--- src/rtl/park_pkg.sv ---
// park_pkg: shared constants and helpers for the parking-space allocator.
//   PARK_LOWEST_FIRST / PARK_ROUND_ROBIN : RR_MODE encodings
//   park_cnt_w(n) : width needed to hold a free-space count of 0..n
package park_pkg;
    localparam int PARK_LOWEST_FIRST = 0;
    localparam int PARK_ROUND_ROBIN  = 1;

    function automatic int park_cnt_w(input int n);
        return $clog2(n + 1);
    endfunction
endpackage

--- src/rtl/park_free_finder.sv ---
// park_free_finder: combinational search for the first free space at or after start, wrapping.
//   free_mask : bit i = 1 means space i is free
//   start     : index where the search begins (0 gives lowest-first)
//   found     : at least one free space exists
//   idx       : index of the chosen free space
module park_free_finder #(
    parameter int N_SPACES = 8,
    parameter int IDX_W    = $clog2(N_SPACES)
) (
    input  logic [N_SPACES-1:0] free_mask,
    input  logic [IDX_W-1:0]    start,
    output logic                found,
    output logic [IDX_W-1:0]    idx
);
    localparam logic [IDX_W:0] N_L = (IDX_W+1)'(N_SPACES);
    logic [2*N_SPACES-1:0] dbl;
    logic [N_SPACES-1:0]   rot;
    logic [IDX_W-1:0]      pos;
    logic [IDX_W:0]        sum;
    always_comb begin
        // rotate so that start lands on bit 0, encode, then rotate the result back
        dbl = {free_mask, free_mask} >> start;
        rot = dbl[N_SPACES-1:0];
        pos = '0;
        for (int i = N_SPACES - 1; i >= 0; i--)
            if (rot[i]) pos = IDX_W'(i);
        sum   = {1'b0, pos} + {1'b0, start};
        idx   = sum >= N_L ? IDX_W'(sum - N_L) : sum[IDX_W-1:0];
        found = |free_mask;
    end
endmodule

--- src/rtl/park_space_allocator.sv ---
// park_space_allocator: occupancy-tracking parking-space allocator with optional round-robin grants.
//   clk, rst_n (sync, active-low), enable
//   alloc_req -> alloc_valid / alloc_idx / alloc_fail (registered, 1-cycle latency)
//   rel_req, rel_idx -> rel_err (registered)
//   occupied, free_count, full, empty : registered lot status
module park_space_allocator
    import park_pkg::*;
#(
    parameter int N_SPACES = 8,
    parameter int IDX_W    = $clog2(N_SPACES),
    parameter int CNT_W    = park_cnt_w(N_SPACES),
    parameter int RR_MODE  = PARK_LOWEST_FIRST
) (
    input  logic                clk,
    input  logic                rst_n,
    input  logic                enable,
    input  logic                alloc_req,
    input  logic                rel_req,
    input  logic [IDX_W-1:0]    rel_idx,
    output logic                alloc_valid,
    output logic [IDX_W-1:0]    alloc_idx,
    output logic                alloc_fail,
    output logic                rel_err,
    output logic [N_SPACES-1:0] occupied,
    output logic [CNT_W-1:0]    free_count,
    output logic                full,
    output logic                empty
);
    localparam logic [IDX_W:0] N_L = (IDX_W+1)'(N_SPACES);
    logic [N_SPACES-1:0] occ_q, occ_d, rel_sh;
    logic [IDX_W-1:0]    ptr_q, ptr_d, idx_q, idx_d, start, fidx;
    logic [CNT_W-1:0]    cnt_q, cnt_d;
    logic                valid_q, valid_d, fail_q, fail_d, err_q, err_d;
    logic                full_q, full_d, empty_q, empty_d;
    logic                found, do_alloc, do_rel, rel_ok, grant;

    park_free_finder #(.N_SPACES(N_SPACES), .IDX_W(IDX_W)) u_finder (
        .free_mask(~occ_q),
        .start    (start),
        .found    (found),
        .idx      (fidx)
    );

    always_comb begin
        start    = RR_MODE == PARK_ROUND_ROBIN ? ptr_q : '0;
        do_alloc = enable & alloc_req;
        do_rel   = enable & rel_req;
        rel_sh   = occ_q >> rel_idx;
        // the search uses pre-edge occupancy, so a same-cycle release never frees a grantable space
        rel_ok   = do_rel & ({1'b0, rel_idx} < N_L) & rel_sh[0];
        grant    = do_alloc & found;
        occ_d    = (occ_q | (grant ? N_SPACES'(1) << fidx : '0))
                 & ~(rel_ok ? N_SPACES'(1) << rel_idx : '0);
        cnt_d    = cnt_q + CNT_W'(rel_ok) - CNT_W'(grant);
        ptr_d    = (RR_MODE == PARK_ROUND_ROBIN && grant)
                 ? (({1'b0, fidx} + 1'b1) == N_L ? '0 : fidx + 1'b1) : ptr_q;
        idx_d    = grant ? fidx : idx_q;
        valid_d  = grant;
        fail_d   = do_alloc & ~found;
        err_d    = do_rel & ~rel_ok;
        full_d   = cnt_d == '0;
        empty_d  = cnt_d == CNT_W'(N_SPACES);
    end

    always_ff @(posedge clk) begin
        if (!rst_n) begin
            occ_q   <= '0;
            ptr_q   <= '0;
            cnt_q   <= CNT_W'(N_SPACES);
            idx_q   <= '0;
            valid_q <= 1'b0;
            fail_q  <= 1'b0;
            err_q   <= 1'b0;
            full_q  <= 1'b0;
            empty_q <= 1'b1;
        end else begin
            occ_q   <= occ_d;
            ptr_q   <= ptr_d;
            cnt_q   <= cnt_d;
            idx_q   <= idx_d;
            valid_q <= valid_d;
            fail_q  <= fail_d;
            err_q   <= err_d;
            full_q  <= full_d;
            empty_q <= empty_d;
        end
    end

    assign occupied    = occ_q;
    assign free_count  = cnt_q;
    assign alloc_idx   = idx_q;
    assign alloc_valid = valid_q;
    assign alloc_fail  = fail_q;
    assign rel_err     = err_q;
    assign full        = full_q;
    assign empty       = empty_q;
endmodule

--- config.mk ---
export PLATFORM = asap7
export DESIGN_NAME = park_space_allocator
export DESIGN_NICKNAME = d
export VERILOG_FILES = /design/src/rtl/park_pkg.sv /design/src/rtl/park_free_finder.sv /design/src/rtl/park_space_allocator.sv
export SDC_FILE = /design/constraint.sdc
export NUM_CORES = 1
export LEC_CHECK = 0
export BUFFER_PORTS_ARGS = -buffer_cell BUFx2_ASAP7_75t_R
export CAP_MARGIN = 15
export CELL_PAD_IN_SITES_DETAIL_PLACEMENT = 0
export CELL_PAD_IN_SITES_GLOBAL_PLACEMENT = 1
export CORE_MARGIN = 1.2
export CORE_UTILIZATION = 43
export CORNER = TC
export CTS_BUF_LIST = BUFx2_ASAP7_75t_R
export CTS_CLUSTER_SIZE = 10
export DETAILED_ROUTE_END_ITERATION = 10
export MAX_ROUTING_LAYER = M5
export PLACE_DENSITY = 0.91
export RECOVER_POWER = 25
export SLEW_MARGIN = 20
export SYNTH_ARGS = -nofsm -noshare
export SYNTH_HDL_FRONTEND = slang
export SYNTH_SLANG_ARGS = --single-unit
--- constraint.sdc ---
# times in ps, capacitances in fF
create_clock -name clk -period 450 [get_ports clk]
set_clock_uncertainty 10 [all_clocks]
set_input_delay 90 -clock clk [delete_from_list [all_inputs] [get_ports clk]]
set_output_delay 90 -clock clk [all_outputs]
set_load 10 [all_outputs]
After elaboration in Yosys (flattened, before gate mapping). Cells that the tools add are included. Widths: inputs -> output; s select.

Add/subtract/negate cells: 3. Multiply operators: 0. Div/mod/pow operators: 0. $lt $le $gt $ge: 1. Eq/ne operators: 1. Shift operators: 3. Multiplexer cells: 11. Bitwise logic cells: 12. Reduce and logical (&&, ||, !) cells: 2.

Operators by type and width (number): $mux 3 (9); $mux 8 (2); $not 8->8 (2); $shl 1x3->8 const A (2); $and 8x8->8 (1); $or 8x8->8 (1); $reduce_or 8->1 (1); $shr 8x3->1 (1); $and 1x1->1 (6); $add 4x1->4 (1); $eq 4x4->1 const B (1); $ge 3x4->1 const B (1); $logic_not 4->1 (1); $sub 4x1->4 (1); $sub 3x1->3 const B (1); $not 1->1 (2).

Bits in registers: 20. Bits in latches: 0. Memory bits (writable): 0. ROM bits: 0. Input port bits: 8. Output and inout port bits: 20. Word-level logic and storage cells: 41. Memories kept: 0.

Depth between registers and ports, before layout. Gate-level depths: netlist of run 1.

Depth after elaboration: 15. Depth in mapped cells: 12. Mapped depth without buffers: 11.

By module. From an unflattened synthesis of run 1, not the netlist that was laid out.

Cells, all modules: 221. Area, all modules: 25.807 um^2.

By module, submodules not included: park_space_allocator (times used 1, cells each 129, area each 15.907 um^2, sequential area each 5.832 um^2); park_free_finder (times used 1, cells each 92, area each 9.900 um^2, sequential area each 0.000 um^2).

Worst setup path after synthesis of run 1. Ideal clock, no wire load.

Path type: input port to flip-flop. Start: input rel_idx[1]. End: register full_q (netlist: full). Library setup time: 20.5 ps. Data arrival time: 412.0 ps. Data required time: 419.5 ps. Slack: 7.5 ps. Cell stages on the path: 12. Buffers on the path: 1. Cell sequence: BUFx6f AND2x2 OA211x2 AO21x1 OAI21x1 XNOR2x2 NAND2x1 FAx1 XNOR2x2 XNOR2x2 NOR2x1 AND4x2.

Longest elaborated chain between the ends: 5.

Ends and longest elaborated chain: start: declaration (RTL line park_space_allocator.sv:19) `input logic [IDX_W-1:0] rel_idx,`; $shr 8x3->1 (RTL line park_space_allocator.sv:48) `rel_sh = occ_q >> rel_idx;`; $and 1x1->1 (RTL line park_space_allocator.sv:50) `rel_ok = do_rel & ({1'b0, rel_idx} < N_L) & rel_sh[0];`; $add 4x1->4 (RTL line park_space_allocator.sv:54) `cnt_d = cnt_q + CNT_W'(rel_ok) - CNT_W'(grant);`; $sub 4x1->4 (RTL line park_space_allocator.sv:54); $logic_not 4->1 (RTL line park_space_allocator.sv:61) `full_d = cnt_d == '0;`; end signal: assignment (RTL line park_space_allocator.sv:84) `full_q <= full_d;`; end: declaration (RTL line park_space_allocator.sv:34) `logic full_q, full_d, empty_q, empty_d;`.

Every way passes these cells. A chain may end at the register's enable or synchronous reset.

Worst setup path in the final report of run 1.
Start: register occ_q[0] (netlist: occupied[0]). End: register full_q (netlist: full).

Longest elaborated chain between the ends: 5. Elaborated cells between the ends (all ways): 8. Those cells by class: add/sub (2); shift (1); bitwise (3); reduce/logical (2).

Ends and longest elaborated chain: start: declaration (RTL line park_space_allocator.sv:30) `logic [N_SPACES-1:0] occ_q, occ_d, rel_sh;`; start signal: assignment (RTL line park_space_allocator.sv:67) `occ_q <= '0;`; start signal: assignment (RTL line park_space_allocator.sv:77) `occ_q <= occ_d;`; $shr 8x3->1 or $not 8->8 (tied branches) (RTL line park_space_allocator.sv:48, park_space_allocator.sv:38); $and 1x1->1 or $reduce_or 8->1 (tied branches) (RTL line park_space_allocator.sv:50, park_free_finder.sv:29); $add 4x1->4 or $and 1x1->1 (tied branches) (RTL line park_space_allocator.sv:54, park_space_allocator.sv:51); $sub 4x1->4 (*) (RTL line park_space_allocator.sv:54); $logic_not 4->1 (*) (RTL line park_space_allocator.sv:61).

Every way passes the cells marked *; elsewhere a longest branch is shown, timed or not.

==> results of run 1 <==
## critical path, cell delays in order (launching register included)
cell	delay, ps
DFFHQNx1	72
INVx1	23
OA211x2	35
AO21x1	31
OAI21x1	23
XNOR2x2	41
NAND2x1	15
FAx1	22
XNOR2x2	34
XNOR2x2	37
NOR2x1	15
AND4x2	37
## power by group
| part | switching [W] | internal [W] |
|---|---|---|
| sequential | 0.00000262 | 0.0000578 |
| clock | 0.0000176 | 0.00000787 |
| combinational | 0.0000276 | 0.0000170 |
| total | 0.0000478 | 0.0000826 |
## kinds of logic after synthesis
group | Yosys count | synth area share [%]
adder cells (fa/ha/maj) | 1 | 1.20
XOR/XNOR | 6 | 5.74
buffers and inverters | 32 | 9.76
AO/OA/AOI/OAI | 32 | 21.1
flip-flops | 20 | 34.2
AND/OR/NAND/NOR | 52 | 28.0
## registers in the layout, indices dropped and copies added, names as in the netlist
register and flops:
occupied 8, alloc_idx 3, empty 1, full 1, free_count 4, rel_err 1, alloc_fail 1, alloc_valid 1
## per-stage QoR
stage	power [W]	utilization [%]	TNS (ps)	setup WS, ps
after global placement	0.000107	55.0	-0.459	-0.459
final	0.000130	55.7	0	42.6
after floorplan	0.0000997	-	0	7.53
after detailed placement	0.000108	55.0	-9.30	-9.30
after global routing	0.000134	55.7	0	27.2
after CTS	0.000131	55.8	0	39.7
## final cells by class
type	count	area (µm²)
fill	218	16.3
inverter	28	1.22
sequential	20	5.83
timing repair buffer	32	2.39
clock buffer	3	0.219
tap	44	1.28
multi-input combinational	91	9.52
clock inverter	1	0.0729
## final timing paths
kind                                              from                  endpoint  slack (ps)  cells past startpoint
worst max-delay path            occupied[0]$_SDFF_PN0_           full$_SDFF_PN0_          43                     11
worst min-delay path                             rst_n  free_count[3]$_SDFF_PN1_          58                      2
worst max register to register  occupied[0]$_SDFF_PN0_           full$_SDFF_PN0_          43                     11
worst min register to register  occupied[3]$_SDFF_PN0_    occupied[3]$_SDFF_PN0_          59                      1
## synthesized netlist by cell type (2+ instances only)
master    instances  area [µm²]
NAND2x1           8       0.700
NOR2x1           11       0.962
AO21x1           13        1.14
OR4x2             2       0.233
BUFx2             2       0.146
OA211x2           9        1.05
AND4x2            2       0.233
OAI21x1           3       0.350
AND3x1            4       0.350
DFFHQNx1         20        5.83
AND2x2           11       0.962
XNOR2x2           5       0.802
BUFx6f            2       0.292
AND4x1            3       0.306
AOI211x1          2       0.350
OR4x1             4       0.408
INVx1            28        1.22
OR2x2             2       0.175
OR3x1             5       0.437
## cells in the final DEF (no fill, tap or decap)
cell,synthesis,routed
AND2x2,11,11
AND3x1,4,4
AND4x1,3,3
AND4x2,2,2
AO21x1,13,13
AO21x2,1,1
AO221x1,1,1
AO31x2,1,1
AOI211x1,2,2
AOI21x1,1,1
BUFx2,2,31
BUFx3,0,4
DFFHQNx1,20,20
FAx1,1,1
INVx1,28,28
INVx3,0,1
NAND2x1,8,8
NOR2x1,11,11
OA211x2,9,9
OA21x2,1,1
OAI21x1,3,3
OR2x2,2,2
OR3x1,5,5
OR4x1,4,5
OR4x2,2,1
XNOR2x1,1,1
XNOR2x2,5,5
## routing by layer
layer / vias to the layer above / GRT usage, %
M1: 533 / -
M2: 671 / 11.6
M3: 67 / 11.1
M4: 19 / 1.23
M5: 0 / 2.18
M6: 0 / -
M7: - / -
==> impl_results.md, run 1 <==
- Routed vias: 1290
- H-Tree Depth: 1
- Max-cap violation count: 0
- Gpl congestion: 0.536
- Fin area: 20.5 µm²
- Worst skew pair latency: 48 ps
- Syn Area/Cell: 0.119 µm²
- Gate count after technology mapping: 143
- Hold_buf cts: 0
- Global-route wire length before repair: 537 µm
- Syn_nets: 152
- Final nets: 185
- Total wire length: 322 µm
- Status: completed
- YS warnings: 1
- Clk slew on worst S/H paths: 38 ps
- Worst-path fanout max: 4
- Crit path arrival time: 433 ps
- Cts bufs inserted: 3
- Core ar.: 36.9 µm²
- CTS resizes: 0
- Slew margin rel.: 80.1%
- Placed Area: 20.3 µm²
- IO Count: 28
- WL per Instance: 1.47 µm
- First-iteration detailed-routing DRC count: 33
- Async SR Flop Fraction: 0%
- Antenna Nets Post-Route: 0
- Top Metal Used: M5
- Static leakage: 18.2 nW
- Count of unique library cells instantiated by Yosys: 26
- Element type at the critical path start: flop
- Hold Crit Class: input port to flop
- M4 Routed Length: 17 µm
- Grt total ovfl: 0
- Clock sink count: 20
- FF+latch count, synth: 20
- Final Hold Vio Count: 0
- DRC Markers: 0
- CTS root buf: BUFx2
- CP endpoint kind: flop
- Unrepaired setup endpoints after global routing: false
- Starting Density: 46.2%
- TritonCTS clock tree: done
- Fin crit share: 90.5%
- GRT Util Overall: 7.04%
- Ant. Diodes: 0
- Post-DP HPWL: 264 µm
- Ys flop type: DFFHQNx1
- Pins over their slew limit: 0
- Number of port buffers: 27
- DIE AREA: 75.6 µm²
- Peak supply drop: 1.71 mV
- Worst setup path class: flop to flop
- Placed cell count: 215
- Die Ht: 8.69 µm
- Largest net degree at the start of global routing: 17
- # rows: 22
- Min Tclk post-route: 407 ps
- Die X: 8.69 µm
- Fin cells: 219
- DR WL M3: 159 µm
- Power per cell area: 6350 nW/µm²
- Area Growth Syn to Fin: 20.6%
- Via count of the first global-routing pass: 1248
- Share of layout cells above drive strength 1: 39.4%
- # setup viols final: 0
- CTS Buffer Depth: 2
- Worst path required time: 476 ps
- First-pass DRT Iterations: 2
- Synth Cell Area: 17.0 µm²
- Sequential share of the synthesized area: 34.2%
- Fin Hold WS: 58.4 ps
- Fmax: 2450 MHz
- Worst slew pin tran: 63.7 ps
- WL M2: 127 µm
- Vias per cell: 5.89
- Setup repair bufs after CTS: 0
No activity file was read; power rests on OpenSTA's default activity.
==> inputs of run 2 (changes only) <==
ABC_AREA = 1   (was not set)
CORE_UTILIZATION = 44   (was 43)
PLACE_DENSITY = 0.92   (was 0.91)
==> run 2 against run 1 <==
  * Die area up 8.9%
  * Final cell count up 15%
  * Area after synthesis increased by 15%
  * Routed wire length is 15% higher
  * Setup slack got worse by 13 ps
  * Register-to-register slack lost 13 ps
  * Critical endpoint is now empty$_SDFF_PN1_
==> impl_results.md, run 2 <==
- Ant. Diodes: 0 (unchanged)
- Worst-path fanout max: 7 (+3)
- Worst slew pin tran: 82.9 ps (+19.2 ps)
- First-iteration detailed-routing DRC count: 22 (-33%)
- # rows: 24 (+9.1%)
- Gpl congestion: 0.529 (-1.3%)
- Syn Area/Cell: 0.115 µm² (-3.3%)
- TritonCTS clock tree: done
- Die X: 9.07 µm (+4.3%)
- Routed vias: 1459 (+13%)
- First-pass DRT Iterations: 2 (unchanged)
- Hold_buf cts: 0 (unchanged)
- Post-synth top cells: 31 x INVx1, 20 x DFFHQNx1, 18 x NOR2x1, 13 x OAI21x1
- Sequential share of the synthesized area: 29.8% (-4.5 points)
- XOR/XNOR Fraction of Synth Area: 2.46% (-3.3 points)
- WHS Path Cells: 2 (unchanged)
- Static leakage: 20.4 nW (+12%)
- Crit path arrival time: 445 ps (+11 ps)
- CP endpoint kind: flop
- Most numerous cell on the critical path: INVx1
- Clk slew on worst S/H paths: 38 ps (about the same)
- Post-DP HPWL: 310 µm (+17%)
- YS warnings: 1 (unchanged)
- Element type at the critical path start: flop
- Synth Cell Area: 19.6 µm² (+15%)
- Simple-gate share of the synthesized area: 32.6% (+4.6 points)
- Largest family of logic cells by synthesized area: simple AND/OR/NAND/NOR gates
- Final Hold Vio Count: 0 (unchanged)
- CTS resizes: 0 (unchanged)
- Worst setup path class: flop to flop
- Setup TNS: 0 ps (unchanged)
- Synthesized-area fraction occupied by adder cells: 1.04% (-0.16 points)
- Most frequent cells in the layout: 32 x INVx1, 31 x BUFx2, 20 x DFFHQNx1, 18 x NOR2x1, 13 x OAI21x1
- Slowest cell delay on critical path: 75 ps (+2 ps)
- Largest cells by area after synthesis: DFFHQNx1 30%, NOR2x1 8.0%, OAI21x1 7.7%
- Post-layout util: 54.2% (-1.5 points)
- WL per Instance: 1.48 µm (+0.53%)
- Max reg flops: 8 (unchanged)
- Status: completed
- CTS root buf: BUFx2
- Fmax: 2380 MHz (-3.0%)
- Min Tclk post-route: 420 ps (+12.5 ps)
- Total wire length: 371 µm (+15%)
- Die Ht: 9.07 µm (+4.3%)
- FF+latch count, synth: 20 (unchanged)
- Top Metal Used: M5
- H-Tree Depth: 1 (unchanged)
- Most common cell after layout, fill and taps aside: INVx1
- M4 Routed Length: 26 µm (+53%)
- Power per cell area: 5630 nW/µm² (-11%)
- Via count of the first global-routing pass: 1408 (+13%)
- Gate count after technology mapping: 170 (+19%)
- Grt total ovfl: 0 (unchanged)
- Peak supply drop: 1.27 mV (-26%)
- Complex-gate fraction of the synthesized area: 21.6% (+0.53 points)
- Pins over their slew limit: 0 (unchanged)
- Worst path required time: 475 ps (about the same)
- DRC Markers: 0 (unchanged)
- Slew margin rel.: 74.1% (-6.0 points)
- Number of fill cells: 244 (+12%)
- Max-cap violation count: 0 (unchanged)
- Ys flop type: DFFHQNx1
- Fin crit share: 93.3% (+2.8 points)
- Hold Crit Class: input port to flop
- CTS Buffer Depth: 2 (unchanged)
- Cts bufs inserted: 3 (unchanged)
- DIE AREA: 82.3 µm² (+8.9%)
- IO Count: 28 (unchanged)
- Worst skew pair latency: 48 ps (about the same)
- Async SR Flop Fraction: 0% (unchanged)
- GRT Util Overall: 7.91% (+0.87 points)
- Number of port buffers: 27 (unchanged)
- Largest net degree at the start of global routing: 16 (-1)
- CP cell instances: NOR2x1 -> INVx1 -> NOR2x2 -> INVx1 -> OAI21x1 -> INVx3 -> NAND2x1 -> AOI21x1 -> INVx1 -> FAx1 -> INVx1 -> AND2x2 -> OAI21x1 -> OAI21x1
- Antenna Nets Post-Route: 0 (unchanged)
- Slowest-stage cell, CP: DFFHQNx1
- Share of layout cells above drive strength 1: 31.0% (-8.4 points)
- Unrepaired setup endpoints after global routing: false
- Setup repair bufs after CTS: 0 (unchanged)
- Starting Density: 45.9% (-0.30 points)
- Count of unique library cells instantiated by Yosys: 28 (+7.7%)
- DR WL M3: 176 µm (+11%)
- Syn_nets: 179 (+18%)
- WL M2: 147 µm (+16%)
- Area Growth Syn to Fin: 18.2%
- Final nets: 213 (+15%)
- Core ar.: 42.7 µm² (+16%)
- Vias per cell: 5.81 (-1.3%)
- Most common cell in the synthesized netlist: INVx1
- Area fraction of the dominant cell type after synthesis: 29.8% (-4.5 points)
- Clock sink count: 20 (unchanged)
- # setup viols final: 0 (unchanged)
- FF-to-FF path depth: 14 (+3)
- Dominant cell type by area after synthesis: DFFHQNx1
- Global-route wire length before repair: 632 µm (+18%)
==> run 2: cell count changes in the layout (fill, tap and decap cells not counted), sizes merged, moves of 6 or more <==
cell and change:
AO21 -6, INV +10, NOR2 +8, OAI21 +10, OA211 -6, AND3 +7
XNOR2 -6, AOI21 +10
==> run 2: logic make-up (layout without fill, tap and decap cells) <==
| logic type | count (synthesis) | count (layout) |
|---|---|---|
| simple gates | 66 | 66 |
| xor+xnor | 3 | 3 |
| fa+ha+maj | 1 | 1 |
| buf+inv | 42 | 75 |
| flops | 20 | 20 |
| compound gates | 38 | 38 |
==> run 2: per-layer routing <==
| metal | up-vias | global-route usage, % |
|---|---|---|
| M4 | 24 | 2.11 |
| M3 | 74 | 12.1 |
| M5 | 0 | 2.09 |
| M1 | 610 | - |
| M7 | - | - |
| M2 | 751 | 13.1 |
| M6 | 0 | - |
==> run 2: metrics by stage <==
| step | area [µm²] | power, W | setup WS, ps | instances | hold WS (ps) |
|---|---|---|---|---|---|
| after floorplan | 19.6 | 0.000101 | 44.3 | 170 | 54.5 |
| after global placement | 22.9 | 0.000108 | 16.5 | 247 | 58.3 |
| after detailed placement | 22.9 | 0.000108 | 7.13 | 247 | 58.0 |
| after CTS | 23.2 | 0.000131 | 39.0 | 251 | 56.7 |
| after global routing | 23.2 | 0.000134 | 11.6 | 251 | 56.8 |
| final | 23.2 | 0.000130 | 30.1 | 251 | 57.0 |
==> run 2: critical path, delay by kind of cell, from the launching register on <==
family	cells	cell delay, ps
buffers and inverters	5	95
AO/OA/AOI/OAI	4	93
adder cells (fa/ha/maj)	1	55
flip-flops	1	75
AND/OR/NAND/NOR	4	76
==> run 2: path summary, 6_finish.rpt <==
check	start	end	slack, ps
max	occupied[2]$_SDFF_PN0_	empty$_SDFF_PN1_	30
min	rst_n	empty$_SDFF_PN1_	57
max reg2reg	occupied[2]$_SDFF_PN0_	empty$_SDFF_PN1_	30
min reg2reg	alloc_idx[0]$_SDFFE_PN0P_	alloc_idx[0]$_SDFFE_PN0P_	57
==> run 2: power by group <==
group / switching [W] / total [W] / internal (W)
combinational: 0.0000298 / 0.0000453 / 0.0000154
sequential: 0.00000276 / 0.0000601 / 0.0000573
clock: 0.0000172 / 0.0000251 / 0.00000786
==> run 2: layout make-up <==
cell class	count	area, µm²	area share, %
clock buffers	3	0.219	0.945
clock inverters	1	0.0729	0.315
inverters	38	1.85	8.00
multi-input cells	108	11.3	48.8
flip-flops and latches	20	5.83	25.2
well taps	48	1.40	6.05
repair buffers	33	2.48	10.7
==> inputs of run 3 (changes only) <==
BUFFER_PORTS_ARGS = not set   (was -buffer_cell BUFx2_ASAP7_75t_R)
CORE_UTILIZATION = 49   (was 44)
DONT_BUFFER_PORTS = 1   (was not set)
PLACE_DENSITY = 0.91   (was 0.92)
==> run 3 against run 2 <==
  * Sequential share of layout area increased by 2.7 points
  * Sequential power about the same
  * Combinational power decreased by 15%
  * Maximum frequency decreased by 0.39%
  * Final cell count decreased by 13%
  * Non-clock buffer count decreased by 29
  * Power decreased by 5.1%
  * Die area decreased by 7.5%
  * Hold slack got worse by 38 ps
  * Sequential cell count unchanged
  * Critical path type unchanged
==> impl_results.md, run 3 (synthesized netlist as in run 2, its figures left out) <==
- R2R Setup Slk: 28 ps (-2 ps)
- Slew margin rel.: 61.7% (-12 points)
- Hold_buf cts: 0 (unchanged)
- TritonCTS clock tree: done
- Sw Pwr: 0.0000469 W (-5.7%)
- Setup repair bufs after CTS: 0 (unchanged)
- M4 Routed Length: 40 µm (+54%)
- Net Sw Frac: 37.9% (-0.27 points)
- Die X: 8.72 µm (-3.8%)
- Total wire length: 367 µm (-1.1%)
- First-iteration detailed-routing DRC count: 33 (+50%)
- Clk slew on worst S/H paths: 37 ps (about the same)
- CTS root buf: BUFx2
- Comb pwr share: 31.1% (-3.6 points)
- Setup TNS: 0 ps (unchanged)
- Cell Int Power: 0.0000769 W (-4.7%)
- RR Endpoint: empty$_SDFF_PN1_
- Worst path required time: 475 ps (about the same)
- Peak supply drop: 2.03 mV (+60%)
- H-Tree Depth: 1 (unchanged)
- CP endpoint kind: flop
- WL per Instance: 1.68 µm (+14%)
- Number of port buffers: 0 (-100%)
- Pins over their slew limit: 0 (unchanged)
- Clock share of power: 20.4% (+1.2 points)
- Antenna Nets Post-Route: 0 (unchanged)
- Worst setup path class: flop to flop
- Share of layout cells above drive strength 1: 20.1% (-11 points)
- CTS resizes: 0 (unchanged)
- # setup viols final: 0 (unchanged)
- CTS Buffer Depth: 2 (unchanged)
- DR WL M3: 170 µm (-3.4%)
- Max reg flops: 8 (unchanged)
- Worst skew pair latency: 48 ps (about the same)
- First-pass DRT Iterations: 3 (+1)
- FF-to-FF path depth: 14 (unchanged)
- Element type at the critical path start: flop
- Worst r2r src: occupied[1]$_SDFF_PN0_
- Via count of the first global-routing pass: 1322 (-6.1%)
- Die Ht: 8.72 µm (-3.8%)
- Final Hold Vio Count: 0 (unchanged)
- Min Tclk post-route: 422 ps (+1.65 ps)
- DIE AREA: 76.1 µm² (-7.5%)
- Area Growth Syn to Fin: 6.85%
- Ant. Diodes: 0 (unchanged)
- Worst slew pin tran: 123 ps (+39.7 ps)
- Area of the multi-input gates: 11.3 µm² (unchanged)
- Crit path arrival time: 447 ps (+2 ps)
- Seq pwr share: 48.5% (+2.4 points)
- Gpl congestion: 0.532 (+0.55%)
- Setup crit end: empty$_SDFF_PN1_
- # rows: 22 (-8.3%)
- Post-DP HPWL: 305 µm (-1.6%)
- Clock sink count: 20 (unchanged)
- Fin crit share: 93.7% (+0.37 points)
- Register Area: 5.83 µm² (unchanged)
- Final nets: 184 (-14%)
- Crit. Startpoint: occupied[1]$_SDFF_PN0_
- Unrepaired setup endpoints after global routing: false
- WL M2: 136 µm (-7.5%)
- Largest net degree at the start of global routing: 16 (unchanged)
- Status: completed
- IO Count: 28 (unchanged)
- Fmax: 2370 MHz (-0.39%)
- Vias per cell: 6.20 (+6.7%)
- Fin Hold WS: 18.8 ps (-38.2 ps)
- Static leakage: 17.4 nW (-15%)
- Starting Density: 52.6% (+6.8 points)
- Max-cap violation count: 0 (unchanged)
- Number of fill cells: 198 (-19%)
- Grt total ovfl: 0 (unchanged)
- Most common cell after layout, fill and taps aside: INVx1
- Global-route wire length before repair: 599 µm (-5.2%)
- Hold Crit Class: input port to flop
- DRC Markers: 0 (unchanged)
- Core ar.: 37.2 µm² (-13%)
- Power per cell area: 5920 nW/µm² (+5.1%)
- Most frequent cells in the layout: 31 x INVx1, 20 x DFFHQNx1, 18 x NOR2x1, 13 x OAI21x1
- Routed vias: 1352 (-7.3%)
- Worst-path fanout max: 5 (-2)
- Cts bufs inserted: 3 (unchanged)
- GRT Util Overall: 7.96% (+0.048 points)
[run 3: critical path: stages (launching register included)]
cell and delay [ps]:
DFFHQNx1 79, INVx5 30, NAND2x2 17, NOR2x2 16, INVx3 11, OAI21x1 21, BUFx2 35, NAND2x1 14
AOI21x1 23, INVx1 19, FAx1 55, INVx1 19, AND2x2 23, OAI21x1 16, OAI21x1 16
[run 3: cell type report]
class	instances	share of cell area (%)
clock inverters	1	0.348
clock buffers	3	1.05
multi-input cells	108	54.0
flip-flops and latches	20	27.9
repair buffers	4	1.60
inverters	38	8.99
well taps	44	6.13
[run 3: per-stage QoR]
stage | cells | power (W) | cell area (µm²) | setup slack, ps | utilization (%)
CTS | 218 | 0.000124 | 20.9 | 35.3 | 56.3
finish | 218 | 0.000124 | 20.9 | 28.4 | 56.2
global route | 218 | 0.000128 | 20.9 | 10.7 | 56.2
detailed placement | 214 | 0.000101 | 20.6 | 37.3 | 55.5
floorplan | 170 | 0.000101 | 19.6 | 44.3 | -
global placement | 214 | 0.000100 | 20.6 | 56.3 | 55.5
[run 3: worst min-delay path by stage]
stage,from,cells after the start,slack (ps),end
2_1_floorplan,alloc_idx[0]$_SDFFE_PN0P_,2,55,alloc_idx[0]$_SDFFE_PN0P_
3_3_place_gp,alloc_idx[0]$_SDFFE_PN0P_,2,59,alloc_idx[0]$_SDFFE_PN0P_
3_5_place_dp,alloc_idx[0]$_SDFFE_PN0P_,2,59,alloc_idx[0]$_SDFFE_PN0P_
4_1_cts,rst_n,1,17,empty$_SDFF_PN1_
5_1_grt,rst_n,1,15,empty$_SDFF_PN1_
6_report,rst_n,1,19,empty$_SDFF_PN1_
[run 3: power groups by stage]
stage | combinational, W | clock, W | sequential (W)
final | 0.0000385 | 0.0000252 | 0.0000600
after global routing | 0.0000399 | 0.0000273 | 0.0000602
after CTS | 0.0000388 | 0.0000255 | 0.0000600
after detailed placement | 0.0000387 | 0 | 0.0000624
after global placement | 0.0000381 | 0 | 0.0000624
after floorplan | 0.0000389 | 0 | 0.0000622
[run 3: metal layers]
layer | part of all wire, % | track usage, %
M2 | 37 | 13.0
M6 | 0 | -
M7 | 0 | -
M4 | 11 | 2.50
M5 | 5.4 | 2.71
M3 | 46 | 11.7
